===== config.mk =====
export PLATFORM = ihp-sg13g2
export DESIGN_NAME = priority_arbiter_8
export DESIGN_NICKNAME = d
export VERILOG_FILES = /design/src/rtl/priority_arbiter_8.sv
export SDC_FILE = /design/constraint.sdc
export NUM_CORES = 1
export LEC_CHECK = 0
export CORE_MARGIN = 20
export CORE_UTILIZATION = 43
export CTS_CLUSTER_DIAMETER = 80
export DETAILED_ROUTE_END_ITERATION = 12
export DONT_BUFFER_PORTS = 1
export GPL_ROUTABILITY_DRIVEN = 0
export GPL_TIMING_DRIVEN = 0
export SETUP_SLACK_MARGIN = 0.2
export SLEW_MARGIN = 10
export SYNTH_ARGS = -nofsm -noshare
export SYNTH_HDL_FRONTEND = slang
export SYNTH_SLANG_ARGS = --single-unit

===== constraint.sdc =====
create_clock -name clk -period 2.6 [get_ports clk]
set_input_delay 0.78 -clock clk [delete_from_list [all_inputs] [get_ports clk]]
set_output_delay 0.78 -clock clk [all_outputs]
set_load 0.01 [all_outputs]

===== src/rtl/priority_arbiter_8.sv =====
// Purpose : arbitrates one shared resource among 8 requesters (fixed-priority or round-robin).
// Latency : request to grant is 1 cycle; at least one idle cycle always follows a release.
// Backpres: a grant is held with no preemption until done, a dropped request, or hold timeout.
//
// Ports:
//   clk        rising-edge clock
//   rst_n      asynchronous active-low reset
//   req[7:0]   level requests, req[i] high while master i wants the resource
//   done       one-cycle release pulse from the current owner (ignored when idle)
//   rr_mode    0 = fixed priority (7 highest), 1 = round-robin; used only while idle
//   gnt[7:0]   one-hot grant, zero when idle
//   gnt_id     index of the owner, meaningful while gnt_valid is high
//   gnt_valid  high while a grant is active
//   timeout    one-cycle pulse in the idle cycle after a timeout-only release
module priority_arbiter_8 #(
  parameter int MAX_HOLD = 16,
  parameter int HOLD_W   = 5
) (
  input  logic       clk,
  input  logic       rst_n,
  input  logic [7:0] req,
  input  logic       done,
  input  logic       rr_mode,
  output logic [7:0] gnt,
  output logic [2:0] gnt_id,
  output logic       gnt_valid,
  output logic       timeout
);

  typedef enum logic {IDLE = 1'b0, GRANT = 1'b1} state_t;

  // Last cycle of a full-length hold; unused when MAX_HOLD is 0.
  localparam logic [HOLD_W-1:0] HOLD_LAST = HOLD_W'((MAX_HOLD == 0) ? 0 : MAX_HOLD - 1);

  state_t            state;
  state_t            state_nxt;
  logic [2:0]        owner;
  logic [2:0]        last_id;
  logic [HOLD_W-1:0] hold_cnt;
  logic              timeout_q;

  logic [2:0]        rr_start;
  logic [2:0]        search_idx;
  logic [2:0]        win_id;
  logic              win_any;
  logic              hold_hit;
  logic              release_now;

  // Winner search: descend from the start index with wrap, first set bit wins.
  // Round-robin starts just below the last winner so it gets lowest priority.
  always_comb begin
    rr_start   = rr_mode ? (last_id - 3'd1) : 3'd7;
    win_id     = 3'd0;
    win_any    = 1'b0;
    search_idx = 3'd0;
    for (int k = 0; k < 8; k++) begin
      search_idx = rr_start - 3'(k);
      if (!win_any && req[search_idx]) begin
        win_any = 1'b1;
        win_id  = search_idx;
      end
    end
  end

  assign hold_hit    = (MAX_HOLD != 0) && (hold_cnt == HOLD_LAST);
  assign release_now = done || !req[owner] || hold_hit;

  // State register
  always_ff @(posedge clk or negedge rst_n) begin
    if (!rst_n) begin
      state <= IDLE;
    end else begin
      state <= state_nxt;
    end
  end

  // Next-state logic
  always_comb begin
    state_nxt = state;
    case (state)
      IDLE:    if (win_any)     state_nxt = GRANT;
      GRANT:   if (release_now) state_nxt = IDLE;
      default:                  state_nxt = IDLE;
    endcase
  end

  // Owner, rotation pointer, hold counter and timeout flag
  always_ff @(posedge clk or negedge rst_n) begin
    if (!rst_n) begin
      owner     <= 3'd0;
      last_id   <= 3'd0;
      hold_cnt  <= '0;
      timeout_q <= 1'b0;
    end else begin
      timeout_q <= 1'b0;
      if (state == IDLE) begin
        hold_cnt <= '0;
        if (win_any) begin
          owner <= win_id;
        end
      end else if (release_now) begin
        last_id  <= owner;
        hold_cnt <= '0;
        // Only flag a release that the timeout alone caused.
        timeout_q <= hold_hit && !done && req[owner];
      end else begin
        hold_cnt <= hold_cnt + 1'b1;
      end
    end
  end

  // Outputs decode from registers only, so there is no input-to-output path.
  always_comb begin
    gnt       = (state == GRANT) ? (8'd1 << owner) : 8'd0;
    gnt_valid = (state == GRANT);
    gnt_id    = owner;
    timeout   = timeout_q;
  end

endmodule


# Word-level counts from Yosys, hierarchy flattened
# Cells that the tools add are included.
[word_totals]
mem_bits_rw = 0
latchBits = 0
output_inout_bits = 13
regBits = 13
wordCells = 91
mem_count = 0
romBits = 0
inputBits = 12
[classes]
n_div = 0
order_cmp = 9
add_sub_neg = 9
mul = 0
eq_ne = 1
muxes = 43
n_reduce_logical = 22
n_bitwise = 1
shifts = 1
[op_table]
columns = ["cell", "count"]
rows = [
  ["$lt 3x4->1 const B", 9],
  ["$bmux 1 s3", 9],
  ["$mux 3", 9],
  ["$mux 1", 21],
  ["$sub 3x3->3 const B", 4],
  ["$mux 5", 2],
  ["$logic_and 1x1->1", 9],
  ["$logic_not 1->1", 9],
  ["$mux 8", 1],
  ["$shl 1x3->8 const A", 1],
  ["$sub 3x1->3 const B", 2],
  ["$sub 3x2->3 const B", 2],
  ["$add 5x1->5 const B", 1],
  ["$eq 5x4->1 const B", 1],
  ["$reduce_and 2->1", 2],
  ["$logic_or 1x1->1", 2],
  ["$pmux 1 s2", 1],
  ["$not 1->1", 1],
]

# Logic depth before layout (Yosys ltp)
# Gate-level depths: netlist of the first run.
[logic_depth]
ltp_word = 28
depth_mapped = 12
mapped_depth_nobuf = 9

# Worst setup path after synthesis of the first run
# OpenSTA, ideal clock, no wires.
[synth_timing]
path_type = "input port to flip-flop"
from = "in rr_mode"
to = "reg owner[0] (netlist: gnt_id[0])"
n_path_buf = 1
t_arrival_ns = 2.027
path_slack_ns = 0.451
path_stages = 9
setup_ns = 0.122
t_required_ns = 2.478
path_cell_list = "nand2_2 > mux2_2 > mux4_1 > a21o_1 > nor4_2 > and2_1 > a21o_2 > buf_8 > mux2_1"
[synth_via]
elab_chain_len = 26
word_cells_on_any_way = 55
classes_between = "add/sub (7); mux (33); reduce/logical (15)"
[synth_rtl]
columns = ["item", "line_no", "rtl"]
rows = [
  ["start, declared", "23", "input logic rr_mode,"],
  ["$mux 3 *", "52", "rr_start = rr_mode ? (last_id - 3'd1) : 3'd7;"],
  ["branches (longest 25 deep; another with $sub 3x1->3)", "n/a", ""],
  ["end signal, assigned", "99", "owner <= win_id;"],
  ["end, declared", "37", "logic [2:0] owner;"],
]
# Mark *: on every way between the ends. The select of a mux whose other input is x is not followed.
# A chain may end at the register's enable or synchronous reset.

# Worst setup path in the final report of the first run
# Same ends and word-level chain as after synthesis.

==> flow_metrics.tcl, run 1 <==
set metrics [dict create \
    wirelength_mm 6.140 \
    synth_area_um2 2711 \
    clk_path_buf_depth 2 \
    grt_start_max_net_pins 14 \
    cts_tree "done" \
    synth-simple-area-share_pct 27.92 \
    status "complete, no violations" \
    grt_overflow 0 \
    setup_viol 0 \
    synth_compound_area_share_pct 25.55 \
    firstDrtPassIters 4 \
    vias 1641 \
    arrival_ns 2.35 \
    hold_viol_final 0 \
    drive_gt1_share_pct 6.494 \
    final.period_utilization_pct 88.19 \
    ir_worst_vdd_mv 5.864 \
    syn_inst 215 \
    clockPowerShare_pct 6.4 \
    synth_seq_area_share_pct 23.50 \
    synth.top_cell.area_share_pct 23.50 \
    path_max_fanout 8 \
    clk_pin_slew_worst_paths_ns 0.05 \
    min_path_type "reg2reg" \
    final_cell_mix "22 x inv_1, 21 x o21ai_1, 19 x nand2_1" \
    rows 20 \
    drv_fanout 0 \
    final_area_um2 2852 \
    cts_hold_buf 0 \
    startpoint_type "input port" \
    final_common_cell "inv_1" \
    die_w_um 119.4 \
    grt_usage_pct 5.914 \
    cap_violations 0 \
    synthXorXnorAreaFrac_pct 1.607 \
    initial_core_util_pct 45.27 \
    power_density_nw_per_um2 457.3 \
    fmax_ghz 0.4361 \
    io_pins 25 \
    synth_comb_area_leader "simple AND/OR/NAND/NOR gates" \
    drv_slew 0 \
    postSynthAreaPerCell_um2 12.61 \
    sequentialPowerShare_pct 30.4 \
    cts_sinks 13 \
    syn_nets 227 \
    crit_type "in2reg" \
    numPortBuffers 0 \
    worst_slew_pin_slew_ns 0.3622 \
    placed_area_um2 2769 \
    p_leak_nw 203.9 \
    synth.distinct_cells 32 \
    die_h_um 119.4 \
    root_buffer "buf_4" \
    fill_cells 387 \
    dieArea_um2 14260 \
    nets 244 \
    endpoint_kind "flip-flop" \
    clkLatencyLatePin_ns 0.17 \
    worstPathRequired_ns 2.66 \
    cts_made_buffers 3 \
    drc 0 \
    pwr-share-comb_pct 63.2 \
    grt_pass1_vias 1621 \
    min_period_ns 2.293 \
    finalSetupTns_ns 0 \
    ys_ff_latch 13 \
    drt_iter0_markers 202 \
    p_sw_share_pct 41.63 \
    ant_nets 0 \
    grt_pass1_wl_mm 9.705 \
    synthFlopType "dfrbpq_1" \
    syn2layout_area_growth_pct 5.221 \
    antenna_found_initial 0 \
    antenna_cells 0 \
    yosys_warnings 1 \
    hpwlAfterDp_mm 4.924 \
    muxShareOfSynthArea_pct 12.32 \
    via_per_inst 7.104 \
    htreeDepth 1 \
    p_int_uw 761.0 \
    power.net_switching_uw 543.0 \
    rsz0062_at_grt "no" \
    skew_ns 0.001540 \
    n_tap_cell 0 \
    wl_per_cell_um 26.58 \
    synthTopCellsByArea "dfrbpq_1 23%, mux2_1 7.4%, a22oi_1 7.2%, o21ai_1 7.0%, a221oi_1 5.4%" \
    core_area_um2 5988 \
    maxSlewHeadroom_pct 85.55 \
    yosysTopAreaCell "dfrbpq_1" \
]
worst paths after layout:
path	cells after the start	slack, ns	to	start
max	10	0.31	gnt_id[0]$_DFFE_PN0P_	rr_mode
min	1	0.29	hold_cnt[4]$_DFF_PN0_	hold_cnt[4]$_DFF_PN0_
max reg2reg	13	0.59	gnt_id[0]$_DFFE_PN0P_	last_id[1]$_DFFE_PN0P_
min reg2reg	1	0.29	hold_cnt[4]$_DFF_PN0_	hold_cnt[4]$_DFF_PN0_
max in group asynchronous	0	1.88	hold_cnt[2]$_DFF_PN0_	rst_n
min in group asynchronous	0	0.70	hold_cnt[4]$_DFF_PN0_	rst_n
cells in the mapped netlist (3+ instances only):
cell / count
buf_2: 3
mux4_1: 3
buf_1: 6
nand3_1: 4
nor3_1: 7
nand2_1: 19
a221oi_1: 10
o21ai_1: 21
inv_1: 21
nor2b_1: 11
mux2_1: 11
and2_1: 10
a21o_1: 3
nand2b_1: 4
a21oi_1: 12
nor2_1: 18
nand3b_1: 3
a22oi_1: 18
dfrbpq_1: 13
layer usage:
layer	global-route usage [%]	wire length, um	vias up
Metal4	0.6782	487	0
Metal3	8.578	2562	71
Metal1	-	-	816
Metal5	0	0	-
Metal2	15.40	3091	754
state kept, by name, summed over array words and instances, names as in the netlist:
signal and flops:
hold_cnt 5, gnt_id 3, last_id 3, gnt_valid 1, timeout 1
worst max-delay path: stages:
cell and delay [ns]:
nand2_2 0.03, buf_1 0.19, mux2_2 0.26, mux4_1 0.25, a21o_1 0.17, nor4_2 0.19, and2_1 0.15, a21o_2 0.12
buf_8 0.08, mux2_1 0.14
cell type report:
type                            instances  area (um2)  area share [%]
Multi-Input combinational cell        169        1831           64.19
Inverter                               21       114.3           4.008
Clock inverter                          1       5.443          0.1908
Sequential cell                        13       636.9           22.33
Timing Repair Buffer                   12       88.91           3.117
Clock buffer                            3       43.55           1.527
Buffer                                 12       132.5           4.644
power groups by stage:
stage                     Clock, mW  Combinational, mW  Sequential (mW)
after floorplan                   0              0.632            0.386
after global placement            0              0.774            0.403
after detailed placement          0              0.797            0.403
after CTS                    0.0846              0.798            0.400
after global routing         0.0889              0.900            0.406
final                        0.0837              0.824            0.397
kinds of logic (layout without fill, tap and decap cells):
kind of cell | count (synthesis) | after routing
compound gates | 65 | 65
simple gates | 86 | 86
flops | 13 | 13
buf+inv | 33 | 49
mux | 15 | 15
xor+xnor | 3 | 3
per-stage QoR:
| step | instances | setup WS (ns) | util (%) | hold WS [ns] | total power [mW] |
|---|---|---|---|---|---|
| after floorplan | 215 | 0.4508 | - | 0.2689 | 1.018 |
| after global placement | 215 | 0.1856 | 45.27 | 0.2781 | 1.176 |
| after detailed placement | 223 | 0.1334 | 46.24 | 0.2822 | 1.200 |
| after CTS | 227 | 0.3093 | 47.06 | 0.2952 | 1.282 |
| after global routing | 231 | 0.2206 | 47.64 | 0.3105 | 1.395 |
| final | 231 | 0.3072 | 47.64 | 0.2919 | 1.304 |
what timing repair did:
| item | in CTS | in global routing |
|---|---|---|
| setup buffers | 0 | 4 |
| endpoints found under the hold margin | 0 | 0 |
| endpoints found under the setup margin | 0 | 2 |
| gates resized for setup | 0 | 1 |
(Power assumes the default switching activity.)
==> run 2: changes to the inputs <==
--- a/config.mk
+++ b/config.mk
@@ -6,12 +6,13 @@
 export NUM_CORES = 1
 export LEC_CHECK = 0
 export CORE_MARGIN = 20
-export CORE_UTILIZATION = 43
+export CORE_UTILIZATION = 55
 export CTS_CLUSTER_DIAMETER = 80
 export DETAILED_ROUTE_END_ITERATION = 12
 export DONT_BUFFER_PORTS = 1
 export GPL_ROUTABILITY_DRIVEN = 0
 export GPL_TIMING_DRIVEN = 0
+export PLACE_DENSITY = 0.71
 export SETUP_SLACK_MARGIN = 0.2
 export SLEW_MARGIN = 10
 export SYNTH_ARGS = -nofsm -noshare
==> run 2 against run 1 <==
Compared with the run above: routed wire length increased by 4.5%; via count increased by 1.1%; hold slack improved by 0.0057 ns; utilization increased by 16 points; register-to-register slack got worse by 0.02 ns; critical path type unchanged; largest cell class unchanged.
==> flow_metrics.tcl, run 2 (same netlist as run 1, synthesis figures left out) <==
set metrics [dict create \
    die_h_um 110.2 \
    arrival_ns 2.35 \
    cts_hold_buf 0 \
    grt_pass1_vias 1582 \
    endpoint_kind "flip-flop" \
    maxSlewHeadroom_pct 88.57 \
    rsz0062_at_grt "no" \
    power_density_nw_per_um2 460.0 \
    finalSetupTns_ns 0 \
    drv_fanout 0 \
    wl_metal4_um 452 \
    startpoint_type "input port" \
    sequentialPowerShare_pct 30.1 \
    n_tap_cell 0 \
    clkLatencyLatePin_ns 0.17 \
    final_common_cell "inv_1" \
    dr_wl_metal3_mm 2.870 \
    syn2layout_area_growth_pct 5.488 \
    fmax_ghz 0.4359 \
    via_per_inst 7.151 \
    ant_nets 0 \
    final_cell_mix "22 x inv_1, 21 x o21ai_1" \
    antenna_cells 0 \
    cts_made_buffers 3 \
    cap_violations 0 \
    min_period_ns 2.294 \
    hpwlAfterDp_mm 5.220 \
    p_sw_share_pct 42.11 \
    wl_per_cell_um 27.66 \
    final.period_utilization_pct 88.23 \
    status "complete, no violations" \
    initial_core_util_pct 60.61 \
    top_layer "Metal4" \
    drive_gt1_share_pct 6.466 \
    min_path_type "reg2reg" \
    numPortBuffers 0 \
    r2r_cells 12 \
    core_area_um2 4473 \
    final_cells 232 \
    worstPathRequired_ns 2.66 \
    cts_tree "done" \
    nets 245 \
    htreeDepth 1 \
    grt_pass1_wl_mm 10.13 \
    largest-register "hold_cnt" \
    root_buffer "buf_4" \
    worst_slew_pin_slew_ns 0.2866 \
    hold_viol_final 0 \
    die_w_um 110.2 \
    whs_path_depth 1 \
    wirelength_mm 6.418 \
    p_int_uw 761.3 \
    path_max_fanout 8 \
    grt_start_max_net_pins 14 \
    p_leak_nw 114.2 \
    grt_overflow 0 \
    io_pins 25 \
    drc 0 \
    grt_usage_pct 7.295 \
    setup_viol 0 \
    clk_path_buf_depth 2 \
    largest_reg_flops 5 \
    vias 1659 \
    firstDrtPassIters 4 \
    skew_ns 0.0008094 \
    power.net_switching_uw 554.0 \
    pwr-share-comb_pct 63.5 \
    drt_iter0_markers 190 \
    ir_worst_vdd_mv 3.617 \
    drv_slew 0 \
    whs_ns 0.2976 \
    cts_sinks 13 \
    antenna_found_initial 0 \
    dieArea_um2 12150 \
    wl_metal2_mm 3.095 \
    crit_type "in2reg" \
    rows 17 \
    dp.cells 223 \
    clockPowerShare_pct 6.4 \
    fill_cells 243 \
    clk_pin_slew_worst_paths_ns 0.05 \
]
==> run 2: changes by cell type in the layout (fill, tap and decap cells not counted), sizes merged <==
cell and delta:
buf +1
==> run 2: final timing paths <==
kind,from,end,slack (ns)
max,rr_mode,gnt_id[0]$_DFFE_PN0P_,0.31
min,hold_cnt[4]$_DFF_PN0_,hold_cnt[4]$_DFF_PN0_,0.30
max reg2reg,last_id[2]$_DFFE_PN0P_,gnt_id[0]$_DFFE_PN0P_,0.57
min reg2reg,hold_cnt[4]$_DFF_PN0_,hold_cnt[4]$_DFF_PN0_,0.30
max in group asynchronous,rst_n,hold_cnt[1]$_DFF_PN0_,1.88
min in group asynchronous,rst_n,hold_cnt[0]$_DFF_PN0_,0.70
==> run 2: final cells by class <==
class	instances	area, um2	area share [%]
timing repair buffer	13	96.16	3.363
clock inverter	1	5.443	0.1904
multi-input combinational	169	1831	64.02
sequential	13	636.9	22.27
buffer	12	132.5	4.632
inverter	21	114.3	3.997
clock buffer	3	43.55	1.523
==> run 2: per-stage QoR <==
step | instance area (um2) | worst slack [ns] | power [mW] | utilization (%)
global route | 2859 | 0.2149 | 1.411 | 63.94
finish | 2859 | 0.3060 | 1.315 | 63.94
detailed placement | 2769 | 0.1278 | 1.201 | 61.91
CTS | 2818 | 0.3019 | 1.286 | 63.00
floorplan | 2711 | 0.4508 | 1.018 | -
global placement | 2711 | 0.2633 | 1.158 | 60.61
==> run 2: power by group through the flow <==
stage / sequential [mW] / clock (mW) / combinational (mW)
after floorplan: 0.386 / 0 / 0.632
after global placement: 0.399 / 0 / 0.758
after detailed placement: 0.402 / 0 / 0.799
after CTS: 0.399 / 0.0849 / 0.803
after global routing: 0.404 / 0.0899 / 0.917
final: 0.396 / 0.0837 / 0.835
==> run 2: critical path, cell delays in order <==
cell and delay [ns]:
nand2_2 0.03, buf_1 0.18, mux2_2 0.26, mux4_1 0.25
a21o_1 0.17, nor4_2 0.20, and2_1 0.15, a21o_2 0.11
buf_8 0.08, mux2_1 0.15
==> run 2: repair_timing <==
item | 4_1_cts | 5_1_grt
setup buffers | 0 | 5
endpoints found under the setup margin | 0 | 3
resized for setup | 0 | 1
==> run 2: per-layer routing <==
layer	global-route usage [%]	vias to the layer above
Metal1	-	816
Metal2	18.03	755
Metal3	11.83	88
Metal4	0.1178	0
Metal5	0	-
==> run 3: changes to the inputs <==
--- a/config.mk
+++ b/config.mk
@@ -6,13 +6,12 @@
 export NUM_CORES = 1
 export LEC_CHECK = 0
 export CORE_MARGIN = 20
-export CORE_UTILIZATION = 55
+export CORE_UTILIZATION = 47
 export CTS_CLUSTER_DIAMETER = 80
 export DETAILED_ROUTE_END_ITERATION = 12
 export DONT_BUFFER_PORTS = 1
 export GPL_ROUTABILITY_DRIVEN = 0
 export GPL_TIMING_DRIVEN = 0
-export PLACE_DENSITY = 0.71
 export SETUP_SLACK_MARGIN = 0.2
 export SLEW_MARGIN = 10
 export SYNTH_ARGS = -nofsm -noshare
==> run 3 against run 2 <==
Compared with the run above: power decreased by 0.83%; count of clock-buffer cells in the layout unchanged; cell area decreased by 0.51%; utilization decreased by 11 points; maximum frequency increased by 1.3%; die area increased by 11%; combinational power decreased by 1%; highest routed layer unchanged.
==> flow_metrics.tcl, run 3 (same netlist as run 1, synthesis figures left out) <==
set metrics [dict create \
    status "complete, no violations" \
    cts_made_buffers 3 \
    p_leak_nw 172.2 \
    grt_overflow 0 \
    whs_path_depth 1 \
    cts_sinks 13 \
    die_w_um 115.9 \
    clk_path_buf_depth 2 \
    cpPeakStageDelay_ns 0.25 \
    path_cells "nand2_2 > buf_1 > mux2_2 > mux4_1 > a21o_1 > nor4_2 > and2_1 > a21o_2 > buf_8 > mux2_1" \
    wl_per_cell_um 27.18 \
    drc 0 \
    antenna_cells 0 \
    htreeDepth 1 \
    placed_area_um2 2769 \
    min_path_type "reg2reg" \
    skew_ns 0.004600 \
    final_cell_mix "22 x inv_1, 21 x o21ai_1, 19 x nand2_1" \
    final.period_utilization_pct 87.12 \
    drv_slew 0 \
    syn2layout_area_growth_pct 4.953 \
    path_max_fanout 8 \
    power_density_nw_per_um2 458.5 \
    via_per_inst 7.409 \
    finalSetupTns_ns 0 \
    drive_gt1_share_pct 6.522 \
    crit_slowest_cell "mux2_2" \
    wirelength_mm 6.251 \
    cts_tree "done" \
    largest-register "hold_cnt" \
    core_area_um2 5412 \
    min_period_ns 2.265 \
    antenna_found_initial 0 \
    nets 243 \
    hold_viol_final 0 \
    setup_viol 0 \
    startpoint_type "input port" \
    drt_iter0_markers 183 \
    maxSlewHeadroom_pct 84.92 \
    cts_hold_buf 0 \
    endpoint_kind "flip-flop" \
    whs_ns 0.2964 \
    grt_pass1_vias 1609 \
    cap_violations 0 \
    die_h_um 115.9 \
    dp.cells 223 \
    crit_family "multiplexers" \
    dieArea_um2 13440 \
    fill_cells 327 \
    crit_buf_inv 2 \
    largest_reg_flops 5 \
    grt_start_max_net_pins 14 \
    clkLatencyLatePin_ns 0.17 \
    initial_core_util_pct 50.08 \
    worst_slew_pin_slew_ns 0.3781 \
    vias 1704 \
    rows 19 \
    final_area_um2 2845 \
    r2r_cells 13 \
    power_mw 1.305 \
    cp_num_cells 10 \
    io_pins 25 \
    firstDrtPassIters 4 \
    fmax_ghz 0.4415 \
    rsz0062_at_grt "no" \
    numPortBuffers 0 \
    crit_type "in2reg" \
    grt_usage_pct 6.340 \
    arrival_ns 2.32 \
    drv_fanout 0 \
    worstPathRequired_ns 2.65 \
    final_common_cell "inv_1" \
    clk_pin_slew_worst_paths_ns 0.04 \
    ir_worst_vdd_mv 3.621 \
    root_buffer "buf_4" \
    ant_nets 0 \
    n_tap_cell 0 \
    grt_pass1_wl_mm 10.07 \
    hpwlAfterDp_mm 5.121 \
    final_cells 230 \
]
## run 3: cell types whose count changed in the layout (fill, tap and decap cells not counted)
cell,change
buf_1,-2
nand2_1,+1
nand2_2,-1
nor2b_1,-1
nor2b_2,+1
## run 3: repair_timing
action                     in CTS  in global routing
setup endpoints to repair       0                  3
resized for setup               0                  1
setup buffers                   0                  3
## run 3: layout make-up
class                           instances  area, um2  area share (%)
Clock buffer                            3      43.55           1.531
Buffer                                 12      132.5           4.656
Multi-Input combinational cell        169       1831           64.35
Sequential cell                        13      636.9           22.39
Clock inverter                          1      5.443          0.1913
Timing Repair Buffer                   11      81.65           2.870
Inverter                               21      114.3           4.018
## run 3: layer usage
layer / wire, um / global-route usage, %
Metal5: 0 / 0
Metal2: 2850 / 15.76
Metal3: 2877 / 9.908
Metal4: 522 / 0.4904
## run 3: final timing paths
path | startpoint | end | slack, ns
setup / recovery | rr_mode | gnt_id[0]$_DFFE_PN0P_ | 0.33
hold / removal | hold_cnt[4]$_DFF_PN0_ | hold_cnt[4]$_DFF_PN0_ | 0.30
setup reg to reg | last_id[2]$_DFFE_PN0P_ | gnt_id[1]$_DFFE_PN0P_ | 0.59
hold reg to reg | hold_cnt[4]$_DFF_PN0_ | hold_cnt[4]$_DFF_PN0_ | 0.30
max in group asynchronous | rst_n | gnt_id[0]$_DFFE_PN0P_ | 1.87
min in group asynchronous | rst_n | hold_cnt[1]$_DFF_PN0_ | 0.70
## run 3: metrics by stage
| step | util, % | setup slack (ns) |
|---|---|---|
| 2_1_floorplan | - | 0.4508 |
| 3_3_place_gp | 50.08 | 0.2469 |
| 3_5_place_dp | 51.16 | 0.07953 |
| 4_1_cts | 52.06 | 0.2498 |
| 5_1_grt | 52.56 | 0.2404 |
| 6_report | 52.56 | 0.3348 |
## run 3: report_power, final
group / total (mW) / switching [mW] / internal, mW
clock network: 0.0820 / 0.0382 / 0.0436
registers: 0.398 / 0.0449 / 0.353
logic: 0.825 / 0.462 / 0.363
